==> config.mk <==
export PLATFORM = asap7
export DESIGN_NAME = loba_div_seq
export DESIGN_NICKNAME = d
export VERILOG_FILES = /design/src/rtl/loba_div_seq.sv
export SDC_FILE = /design/constraint.sdc
export NUM_CORES = 1
export LEC_CHECK = 0
export ABC_AREA = 1
export BUFFER_PORTS_ARGS = -buffer_cell BUFx2_ASAP7_75t_R
export CELL_PAD_IN_SITES_DETAIL_PLACEMENT = 0
export CELL_PAD_IN_SITES_GLOBAL_PLACEMENT = 2
export CORE_MARGIN = 3
export CORE_UTILIZATION = 28
export CORNER = TC
export DETAILED_ROUTE_END_ITERATION = 8
export GPL_TIMING_DRIVEN = 0
export PLACE_DENSITY = 0.7
export SLEW_MARGIN = 20
export SYNTH_ARGS = -nofsm -noshare
export SYNTH_HDL_FRONTEND = slang
export SYNTH_SLANG_ARGS = --single-unit
==> constraint.sdc <==
# times in ps, capacitances in fF
create_clock -name clk -period 1010 [get_ports clk]
set_clock_uncertainty 5 [all_clocks]
set_input_delay 151.5 -clock clk [delete_from_list [all_inputs] [get_ports clk]]
set_output_delay 151.5 -clock clk [all_outputs]
set_load 0.5 [all_outputs]
==> src/rtl/loba_div_seq.sv <==
// Sequential LOBA approximate divider: leading-one windows, restoring core, rescale.
// Define LOBA_DIV_SIGNED_EN for two's complement operands and quotient.
module loba_div_seq #(
  parameter int N = 16,
  parameter int K = 4,
  parameter int F = 8
) (
  input  logic         clk,
  input  logic         rst_n,
  input  logic         in_valid,
  output logic         in_ready,
  input  logic [N-1:0] a,
  input  logic [N-1:0] b,
  output logic         out_valid,
  input  logic         out_ready,
  output logic [N-1:0] q,
  output logic         dbz
);

  localparam int QW = K + F;
  localparam int IW = $clog2(N);
  localparam int CW = $clog2(QW) + 1;
  localparam int WW = N + QW;

  typedef enum logic [2:0] {
    IDLE, NORM, ITER, DENORM, DONE
  } state_e;

  state_e         state_q, state_d;
  logic [N-1:0]   a_q, a_d;
  logic [N-1:0]   b_q, b_d;
  logic [IW-1:0]  ka_q, ka_d;
  logic [IW-1:0]  kb_q, kb_d;
  logic [K-1:0]   bh_q, bh_d;
  logic [K-1:0]   rem_q, rem_d;
  logic [QW-1:0]  dv_q, dv_d;
  logic [QW-1:0]  qr_q, qr_d;
  logic [CW-1:0]  cnt_q, cnt_d;
  logic [N-1:0]   q_q, q_d;
  logic           dbz_q, dbz_d;
`ifdef LOBA_DIV_SIGNED_EN
  logic           sgn_q, sgn_d;
  logic           asgn_q, asgn_d;
  logic [N-1:0]   lim;
`endif

  logic [IW-1:0]  ka_n, kb_n;
  logic [K-1:0]   ah_n, bh_n;
  logic [K:0]     r;
  logic           ge;
  int             s_w;
  logic [WW-1:0]  wide;
  logic           ovf;
  logic [N-1:0]   mag;

  // Index of leading one, floored at K-1 so the window never underflows.
  function automatic logic [IW-1:0] lead_idx(input logic [N-1:0] x);
    lead_idx = IW'(K - 1);
    for (int i = K; i < N; i++)
      if (x[i]) lead_idx = IW'(i);
  endfunction

`ifdef LOBA_DIV_SIGNED_EN
  function automatic logic [N-1:0] absv(input logic [N-1:0] x);
    absv = x[N-1] ? ~x + N'(1) : x;
  endfunction
`endif

  assign in_ready  = (state_q == IDLE);
  assign out_valid = (state_q == DONE);
  assign q         = q_q;
  assign dbz       = dbz_q;

  always_comb begin
    ka_n = lead_idx(a_q);
    kb_n = lead_idx(b_q);
    ah_n = K'(a_q >> (ka_n - IW'(K - 1)));
    bh_n = K'(b_q >> (kb_n - IW'(K - 1)));
    r    = {rem_q, dv_q[QW-1]};
    ge   = (r >= {1'b0, bh_q});
    s_w  = int'(ka_q) - int'(kb_q) - F;
    wide = '0;
    if (s_w >= 0) wide = WW'(qr_q) << s_w;
    else          wide = WW'(qr_q) >> (-s_w);
    ovf  = |wide[WW-1:N];
    mag  = ovf ? '1 : wide[N-1:0];
`ifdef LOBA_DIV_SIGNED_EN
    lim  = sgn_q ? {1'b1, {(N-1){1'b0}}}
                 : {1'b0, {(N-1){1'b1}}};
`endif
  end

  always_comb begin
    state_d = state_q;
    a_d     = a_q;
    b_d     = b_q;
    ka_d    = ka_q;
    kb_d    = kb_q;
    bh_d    = bh_q;
    rem_d   = rem_q;
    dv_d    = dv_q;
    qr_d    = qr_q;
    cnt_d   = cnt_q;
    q_d     = q_q;
    dbz_d   = dbz_q;
`ifdef LOBA_DIV_SIGNED_EN
    sgn_d   = sgn_q;
    asgn_d  = asgn_q;
`endif
    unique case (state_q)
      IDLE: begin
        if (in_valid) begin
          state_d = NORM;
`ifdef LOBA_DIV_SIGNED_EN
          a_d    = absv(a);
          b_d    = absv(b);
          sgn_d  = a[N-1] ^ b[N-1];
          asgn_d = a[N-1];
`else
          a_d    = a;
          b_d    = b;
`endif
        end
      end
      NORM: begin
        // A zero divisor skips the core but keeps the DENORM slot.
        if (b_q == '0) begin
          dbz_d   = 1'b1;
          state_d = DENORM;
        end else begin
          dbz_d   = 1'b0;
          ka_d    = ka_n;
          kb_d    = kb_n;
          bh_d    = bh_n;
          dv_d    = {ah_n, {F{1'b0}}};
          rem_d   = '0;
          qr_d    = '0;
          cnt_d   = '0;
          state_d = ITER;
        end
      end
      ITER: begin
        rem_d = K'(ge ? r - {1'b0, bh_q} : r);
        dv_d  = dv_q << 1;
        qr_d  = {qr_q[QW-2:0], ge};
        if (cnt_q == CW'(QW - 1)) state_d = DENORM;
        else                      cnt_d   = cnt_q + CW'(1);
      end
      DENORM: begin
        state_d = DONE;
`ifdef LOBA_DIV_SIGNED_EN
        if (dbz_q)
          q_d = asgn_q ? {1'b1, {(N-1){1'b0}}}
                       : {1'b0, {(N-1){1'b1}}};
        else if (mag > lim)
          q_d = sgn_q ? ~lim + N'(1) : lim;
        else
          q_d = sgn_q ? ~mag + N'(1) : mag;
`else
        q_d = dbz_q ? '1 : mag;
`endif
      end
      DONE: begin
        if (out_ready) state_d = IDLE;
      end
      default: state_d = IDLE;
    endcase
  end

  always_ff @(posedge clk or negedge rst_n) begin
    if (!rst_n) begin
      state_q <= IDLE;
      a_q     <= '0;
      b_q     <= '0;
      ka_q    <= '0;
      kb_q    <= '0;
      bh_q    <= '0;
      rem_q   <= '0;
      dv_q    <= '0;
      qr_q    <= '0;
      cnt_q   <= '0;
      q_q     <= '0;
      dbz_q   <= 1'b0;
`ifdef LOBA_DIV_SIGNED_EN
      sgn_q   <= 1'b0;
      asgn_q  <= 1'b0;
`endif
    end else begin
      state_q <= state_d;
      a_q     <= a_d;
      b_q     <= b_d;
      ka_q    <= ka_d;
      kb_q    <= kb_d;
      bh_q    <= bh_d;
      rem_q   <= rem_d;
      dv_q    <= dv_d;
      qr_q    <= qr_d;
      cnt_q   <= cnt_d;
      q_q     <= q_d;
      dbz_q   <= dbz_d;
`ifdef LOBA_DIV_SIGNED_EN
      sgn_q   <= sgn_d;
      asgn_q  <= asgn_d;
`endif
    end
  end

endmodule

==> summary.txt, run 1 <==
Status: finished clean
Reg clk slew, reported paths: 34 ps
Slowest cell on the critical path: FAx1
Average cell area after synthesis: 0.1220 sq um
Number of vias per cell: 6.459
Rel. slew slack: 0.6374
DRT iter0 DRCs: 139
Crit path capture type: flop
DP Worst Slack: 502.5 ps
Post-layout util: 0.3267
Routed WL per cell: 2.046 um
Core ar.: 365.4 sq um
Ys Warns: 1
FFs w/ async S/R, synth: 1.000
Max-cap check violation count: 0
Critical path class: reg2reg
Yosys top cell by area: DFFASRHQNx1
Final period util: 0.5002
Crit-path max cell delay: 94 ps
Critical path peak fanout: 10
DR pass1 iterations: 4
Type of origin of the critical path: flop
Top cell type's share of synthesized area: 0.3215
CTS root buf: BUFx4
Clock latency on the worst-skew pair: 72 ps
Resized Gates After CTS: 0
Initial Utilization: 0.2872
Pins Over Slew Limit: 0
Worst endpoint required time: 1058 ps
Period minus WS final: 505.2 ps
Hold_ws: 53.07 ps
Synth area leaders: DFFASRHQNx1 32%, NAND2x1 10%, AOI21x1 9.0%, AO21x1 7.3%, OAI21x1 7.0%
Vias in the first global route: 6907
Crit-path leading delay family: buffers and inverters
HP Class: reg2reg
Post-CTS setup repair buffer count: 0
Placer congestion estimate: 0.5475
Top Ports: 55
Tot GR Track Use: 0.04551
Vias: 7492
Register area share after synthesis: 0.3215
Synth cell count leaders: 121 x NAND2x1, 111 x INVx1, 89 x DFFASRHQNx1
Total clock sinks: 89
CTS Buf Count: 9
DP HPWL: 1967 um
Die width: 25.36 um
Total negative setup slack: 0 ps
Area of the die: 643.1 sq um
Setup violators final: 0
Crit path cell chain: INVx3, NOR2x2, FAx1, INVx1, XOR2x2, BUFx2, OR3x1, AND3x1, AOI21x1, OAI21x1, NAND3x1, AOI21x1
Final Hold Fails: 0
Layout area overhead: 13.75%
Die height: 25.36 um
Synthesized flop and latch total: 89
Max frequency: 1980 MHz
Worst Path Arrival: 553 ps
Most common cell in the netlist: NAND2x1
Net count, final: 1054
DRC viols: 0
Post-Syn Area: 104.9 sq um
Fraction of layout cells with a size suffix above 1: 0.1980
RSZ-0062 raised after global routing: no
Post-DRT Antenna Nets: 0
CTS tree: done
CP most frequent cell: AOI21x1
Synth Instances: 860
Global route overflow: 0
Pin count of the biggest net entering global routing: 34
IO buf count: 54
Synth unique cells: 35
Main synth FF type: DFFASRHQNx1
Fin worst setup slack: 504.8 ps
Row cnt: 70
Total wire length: 2373 um
Ant. Diodes: 0
Clock Tree Buf Depth: 2
Worst-Margin Slew: 116.0 ps
Cts hold-fix bufs: 0
WP buf/inv: 3
First-pass GRT wire length: 3738 um
H-tree depth: 3
-- layout make-up --
cell class / instances / area [sq um]
fillers: 1847 / 246.0
well taps: 140 / 4.082
clock buffers: 10 / 1.094
tie cells: 89 / 3.893
flip-flops and latches: 89 / 33.74
inverters: 119 / 5.380
multi-input cells: 616 / 62.99
repair buffers: 56 / 4.593
plain buffers: 35 / 2.799
clock inverters: 6 / 0.8165
-- flip-flops by register name (all words and copies together) (netlist names) --
name,cells
a_q,16
b_q,16
bh_q,4
cnt_q,5
dbz,1
dv_q,4
ka_q,4
kb_q,4
q,16
qr_q,12
rem_q,4
state_q,3
-- worst paths after layout --
path,start,cells past startpoint,to,slack [ps]
worst min register to register,q[15],1,q[15],53
min in group asynchronous,rst_n,1,q[8],78
worst max register to register,ka_q[0],12,q[0],505
worst min-delay path,q[15],1,q[15],53
max in group asynchronous,rst_n,3,a_q[14],801
worst max-delay path,ka_q[0],12,q[0],505
-- cell usage in the layout, fill, tap and decap left out, types with 4 or more instances in the layout --
cell type    count
NAND2x1        121
INVx1          111
DFFASRHQNx1     89
TIEHIx1         89
AO21x1          87
BUFx2           83
AOI21x1         81
NOR2x1          75
OAI21x1         63
AND3x1          54
AND2x2          27
OA21x2          25
XOR2x2          13
NAND3x1         12
AO22x1          12
BUFx4            9
OR2x2            6
AOI22x1          6
OR3x1            5
BUFx3            5
INVx2            5
NOR3x1           5
NAND2x2          4
-- layer usage --
layer	wire [um]	track usage	vias to the layer above
M1	-	-	3033
M2	989	0.1007	4230
M3	1170	0.09058	193
M4	172	0.02063	36
M5	40	0.008648	0
M6	0	0	0
M7	0	0	-
-- through the flow --
step / instances / cell area (sq um)
5_1_grt: 1160 / 119.4
2_1_floorplan: 948 / 108.8
6_report: 1160 / 119.4
4_1_cts: 1160 / 119.4
3_3_place_gp: 1142 / 116.8
3_5_place_dp: 1144 / 117.5
-- cell families (layout without fill, tap and decap cells) --
kind of cell,count (synthesis),in the layout,synth area share
flip-flops,89,89,0.3215
AND/OR/NAND/NOR,315,315,0.2797
buffers and inverters,154,226,0.07794
XOR/XNOR,16,16,0.02445
other,1,89,0.0004168
AO/OA/AOI/OAI,282,282,0.2902
adder cells (fa/ha/maj),3,3,0.005835
Power of run 1 is left out: the tool's default activity adds up to more than one toggle a clock period on the data nets, which glitch-free logic cannot reach.
==> inputs of run 2 (changes only) <==
clock period = 486 ps   (was 1010 ps; I/O delays follow)
==> run 2 against run 1 <==
Against the previous run: setup slack worse by 480 ps; final area is 0.21% higher; die area stayed put; maximum frequency is 11% higher; non-clock buffer count is 3 higher; highest routed layer unchanged; sequential share of layout area is 0.059 points lower; worst hold slack worse by 38 ps.
==> summary.txt, run 2 (synthesis gave the netlist of run 1 again) <==
CTS Buf Count: 9 (unchanged)
Final period util: 0.9393 (+0.4391)
Routed WL per cell: 2.041 um (-0.22%)
DRC viols: 0 (unchanged)
Reg2reg path depth: 13 (+1)
WP buf/inv: 4 (+1)
Fin worst setup slack: 29.50 ps (-475.3 ps)
Resized Gates After CTS: 0 (unchanged)
Crit path cell chain: INVx3, NOR2x2, FAx1, BUFx3, INVx1, XOR2x2, BUFx2, OR3x1, AND3x1, AOI21x1, OAI21x1, NAND3x1, AOI21x1
CTS tree: done
DR pass1 iterations: 4 (unchanged)
Total clock sinks: 89 (unchanged)
Post-DRT Antenna Nets: 0 (unchanged)
Commonest non-fill, non-tap cell in the layout: NAND2x1
Initial Utilization: 0.2872 (unchanged)
Clock latency on the worst-skew pair: 71 ps (about the same)
Setup violators final: 0 (unchanged)
Worst-Margin Slew: 95.81 ps (-20.24 ps)
Fill count: 1847 (unchanged)
Routed wl M3: 1171 um (about the same)
HP Class: in2async
RSZ-0062 raised after global routing: no
Clock Tree Buf Depth: 2 (unchanged)
Fin cells: 1163 (+0.26%)
DP HPWL: 1967 um (unchanged)
Critical path peak fanout: 10 (unchanged)
Area after DPL: 117.5 sq um (unchanged)
Routed wl M4: 166 um (-3.5%)
Core ar.: 365.4 sq um (unchanged)
Slowest cell on the critical path: DFFASRHQNx1
First-pass GRT wire length: 3740 um (about the same)
DRT iter0 DRCs: 141 (+1.4%)
Placed cell count: 1144 (unchanged)
CTS root buf: BUFx4
Hold_ws: 14.87 ps (-38.20 ps)
Pins Over Slew Limit: 0 (unchanged)
IO buf count: 54 (unchanged)
Rel. slew slack: 0.7006 (+0.06325)
DRT M2 WL: 996 um (+0.71%)
Critical path class: reg2reg
Die height: 25.36 um (unchanged)
Row cnt: 70 (unchanged)
Type of origin of the critical path: flop
Pin count of the biggest net entering global routing: 34 (unchanged)
Final Hold Fails: 0 (unchanged)
Vias: 7430 (-0.83%)
Worst Path Arrival: 504 ps (-49 ps)
CP most frequent cell: AOI21x1
Crit path capture type: flop
Vias in the first global route: 6919 (+0.17%)
Worst endpoint required time: 534 ps (-524 ps)
Fin area: 119.6 sq um (+0.21%)
Number of vias per cell: 6.389 (-1.1%)
Period minus WS final: 456.5 ps (-48.67 ps)
Crit-path max cell delay: 77 ps (-17 ps)
Crit path depth: 13 (+1)
Status: finished clean
Total wire length: 2374 um (about the same)
Most frequent cells in the layout: 121 x NAND2x1, 111 x INVx1, 89 x DFFASRHQNx1, 89 x TIEHIx1, 87 x AO21x1
Fraction of layout cells with a size suffix above 1: 0.2004 (+0.002352)
Placer congestion estimate: 0.5475 (unchanged)
Net count, final: 1057 (+0.28%)
Global route overflow: 0 (unchanged)
Layout area overhead: 13.99%
Max-cap check violation count: 0 (unchanged)
Reg clk slew, reported paths: 33 ps (about the same)
Top Ports: 55 (unchanged)
Area of the die: 643.1 sq um (unchanged)
Tot GR Track Use: 0.04553 (about the same)
DP Worst Slack: -21.48 ps (-524.0 ps)
Max frequency: 2191 MHz (+11%)
Crit-path leading delay family: buffers and inverters
H-tree depth: 3 (unchanged)
Die width: 25.36 um (unchanged)
Ant. Diodes: 0 (unchanged)
-- run 2: changes by cell type in the layout (fill, tap and decap cells not counted), sizes merged --
| cell | previous run | this run |
|---|---|---|
| BUF | 101 | 104 |
-- run 2: layout make-up --
cell class,instances,area (sq um),area share
Clock buffer,10,1.094,0.009141
Tap cell,140,4.082,0.03413
Buffer,35,2.799,0.02340
Multi-Input combinational cell,616,62.99,0.5265
Tie cell,89,3.893,0.03254
Inverter,119,5.380,0.04497
Sequential cell,89,33.74,0.2820
Timing Repair Buffer,59,4.841,0.04046
Clock inverter,6,0.8165,0.006825
-- run 2: path summary, 6_finish.rpt --
kind / slack, ps / from / to
max: 30 / ka_q[0] / q[0]
max reg2reg: 30 / ka_q[0] / q[0]
min in group clk: 15 / b[0] / b_q[0]
min: 15 / rst_n / q[8]
max in group asynchronous: 340 / rst_n / a_q[14]
min reg2reg: 53 / q[15] / q[15]
-- run 2: worst register-to-register path, stage delays in order (launching register included) --
cell and delay [ps]:
DFFASRHQNx1 77, INVx3 18, NOR2x2 20, FAx1 58, BUFx3 28, INVx1 47, XOR2x2 43, BUFx2 38
OR3x1 23, AND3x1 28, AOI21x1 13, OAI21x1 12, NAND3x1 15, AOI21x1 14
-- run 2: per-stage QoR --
step	setup TNS, ps	utilization
after floorplan	0	-
after global placement	-68.98	0.3197
after detailed placement	-54.61	0.3215
after CTS	0	0.3274
after global routing	0	0.3274
final	0	0.3274
-- run 2: repair_timing --
action	in CTS	in global routing
endpoints found under the setup margin	7	0
setup buffers	2	0
hold buffers	1	0
hold endpoints to repair	13	0
-- run 2: per-layer routing --
layer | global-route usage | vias to the layer above | part of all wire
M5 | 0.008648 | 0 | 0.017
M7 | 0 | - | 0
M1 | - | 3039 | -
M2 | 0.1008 | 4182 | 0.42
M6 | 0 | 0 | 0
M4 | 0.02045 | 36 | 0.070
M3 | 0.09067 | 173 | 0.49
Power of run 2 is left out for the same reason.
==> inputs of run 3 (changes only) <==
--- a/config.mk
+++ b/config.mk
@@ -14,5 +14,4 @@
 export CORNER = TC
 export DETAILED_ROUTE_END_ITERATION = 8
-export GPL_TIMING_DRIVEN = 0
 export PLACE_DENSITY = 0.7
 export SLEW_MARGIN = 20
==> constraint.sdc (replaced) <==
# times in ps, capacitances in fF
create_clock -name clk -period 486 [get_ports clk]
set_clock_uncertainty 5 [all_clocks]
set_input_delay 97.2 -clock clk [delete_from_list [all_inputs] [get_ports clk]]
set_output_delay 97.2 -clock clk [all_outputs]
set_load 0.5 [all_outputs]
==> run 3 against run 2 <==
Against the previous run: wire length fell by 4.0%; highest routed layer unchanged; critical endpoint is now q[12]; global-route usage fell by 0.19 points; sequential share of layout area rose by 0.46 points; non-clock buffer count fell by 23; critical path type unchanged.
==> summary.txt, run 3 (synthesis gave the netlist of run 1 again) <==
Max-cap check violation count: 0 (unchanged)
Routed WL per cell: 2.000 um (-2.0%)
H-tree depth: 3 (unchanged)
M4 usage: 0.02087 (+0.0004186)
Slowest cell on the critical path: DFFASRHQNx1
Routed wl M4: 161 um (-3.0%)
RSZ-0062 raised after global routing: no
Cts hold-fix bufs: 0 (-1)
M2 Use GR: 0.09459 (-0.006233)
Tot GR Track Use: 0.04367 (-0.001851)
CTS tree: done
Reg clk slew, reported paths: 31 ps (-2 ps)
Net count, final: 1034 (-2.2%)
Post-CTS setup repair buffer count: 0 (-2)
Row cnt: 70 (unchanged)
Post-layout util: 0.3221 (-0.005307)
Crit path cell chain: INVx3, NOR2x2, FAx1, INVx1, NOR2x1, OAI21x1, AOI21x1, AND3x4, AOI21x1, AOI21x1, NOR2x2, AOI22x1
DR pass1 iterations: 4 (unchanged)
Worst-Margin Slew: 230.8 ps (+135.0 ps)
Initial Utilization: 0.2872 (unchanged)
Period minus WS final: 442.0 ps (-14.52 ps)
Type of origin of the critical path: flop
Die height: 25.36 um (unchanged)
DP HPWL: 1869 um (-5.0%)
Most frequent cells in the layout: 121 x NAND2x1, 111 x INVx1, 89 x DFFASRHQNx1, 89 x TIEHIx1, 87 x AO21x1
IO buf count: 54 (unchanged)
Post-DRT Antenna Nets: 0 (unchanged)
Pins Over Slew Limit: 0 (unchanged)
Pin count of the biggest net entering global routing: 61 (+79%)
HP Class: in2async
DRT M2 WL: 944 um (-5.2%)
Die width: 25.36 um (unchanged)
Number of vias per cell: 6.348 (-0.63%)
Total clock sinks: 89 (unchanged)
Setup violators final: 0 (unchanged)
Critical path peak fanout: 15 (+5)
Layout area overhead: 12.14%
CTS Buf Count: 9 (unchanged)
Resized Gates After CTS: 0 (unchanged)
Max frequency: 2263 MHz (+3.3%)
Vias in the first global route: 6853 (-0.95%)
Top Ports: 55 (unchanged)
Core ar.: 365.4 sq um (unchanged)
Crit path capture type: flop
Ant. Diodes: 0 (unchanged)
Crit-path max cell delay: 76 ps (about the same)
Worst Path Arrival: 486 ps (-18 ps)
Placer congestion estimate: 0.5589 (+2.1%)
Clock latency on the worst-skew pair: 71 ps (about the same)
Reg2reg path depth: 12 (-1)
Total negative setup slack: 0 ps (unchanged)
Worst endpoint required time: 530 ps (-4 ps)
Status: finished clean
DRT iter0 DRCs: 175 (+24%)
CTS root buf: BUFx4
Final Hold Fails: 0 (unchanged)
Vias: 7237 (-2.6%)
CP most frequent cell: AOI21x1
Rel. slew slack: 0.2786 (-0.4220)
Clock Tree Buf Depth: 2 (unchanged)
M3 usage: 0.08716 (-0.003508)
Critical path class: reg2reg
First-pass GRT wire length: 3597 um (-3.8%)
Routed wl M3: 1127 um (-3.8%)
Total wire length: 2280 um (-4.0%)
DRC viols: 0 (unchanged)
Global route overflow: 0 (unchanged)
Commonest non-fill, non-tap cell in the layout: NAND2x1
Final period util: 0.9094 (-0.02988)
Area of the die: 643.1 sq um (unchanged)
Fraction of layout cells with a size suffix above 1: 0.1820 (-0.01839)
Grt peak-use layer: M2
## run 3: cell count changes in the layout (fill, tap and decap cells not counted), moves of 2 or more
cell	change
INVx4	+2
BUFx3	+10
BUFx16f	-2
BUFx2	-31
INVx5	-2
## run 3: worst paths after layout
check | startpoint | end | slack, ps
hold reg to reg | q[13] | q[13] | 52
min in group clk | out_ready | state_q[2] | 40
setup / recovery | ka_q[0] | q[12] | 44
setup reg to reg | ka_q[0] | q[12] | 44
max in group asynchronous | rst_n | dv_q[11] | 341
hold / removal | rst_n | q[3] | 36
## run 3: area by class of cell
cell class	count	area, sq um
fillers	1919	247.7
multi-input cells	616	62.99
flip-flops and latches	89	33.74
repair buffers	71	5.497
inverters	119	5.380
well taps	140	4.082
tie cells	89	3.893
clock buffers	10	1.094
clock inverters	6	1.021
## run 3: stage by stage
step	cell area [sq um]	setup WS (ps)	hold WS (ps)	instances
5_1_grt	117.7	16.90	31.59	1140
3_3_place_gp	115.6	50.99	53.58	1124
4_1_cts	117.7	39.19	34.73	1140
6_report	117.7	44.02	36.47	1140
3_5_place_dp	115.6	47.28	53.94	1124
2_1_floorplan	108.8	43.73	51.41	948
## run 3: per-layer routing
metal / vias to the layer above / part of all wire
M6: 0 / 0
M5: 0 / 0.020
M3: 162 / 0.49
M7: - / 0
M4: 41 / 0.071
M1: 2993 / -
M2: 4041 / 0.41
## run 3: worst max-delay path, delay by kind of cell (launching register included)
| family | cells | cell delay (ps) |
|---|---|---|
| adder cells (fa/ha/maj) | 1 | 35 |
| AND/OR/NAND/NOR | 4 | 127 |
| buffers and inverters | 2 | 35 |
| AO/OA/AOI/OAI | 5 | 138 |
| flip-flops | 1 | 76 |
Power of run 3 is left out for the same reason.
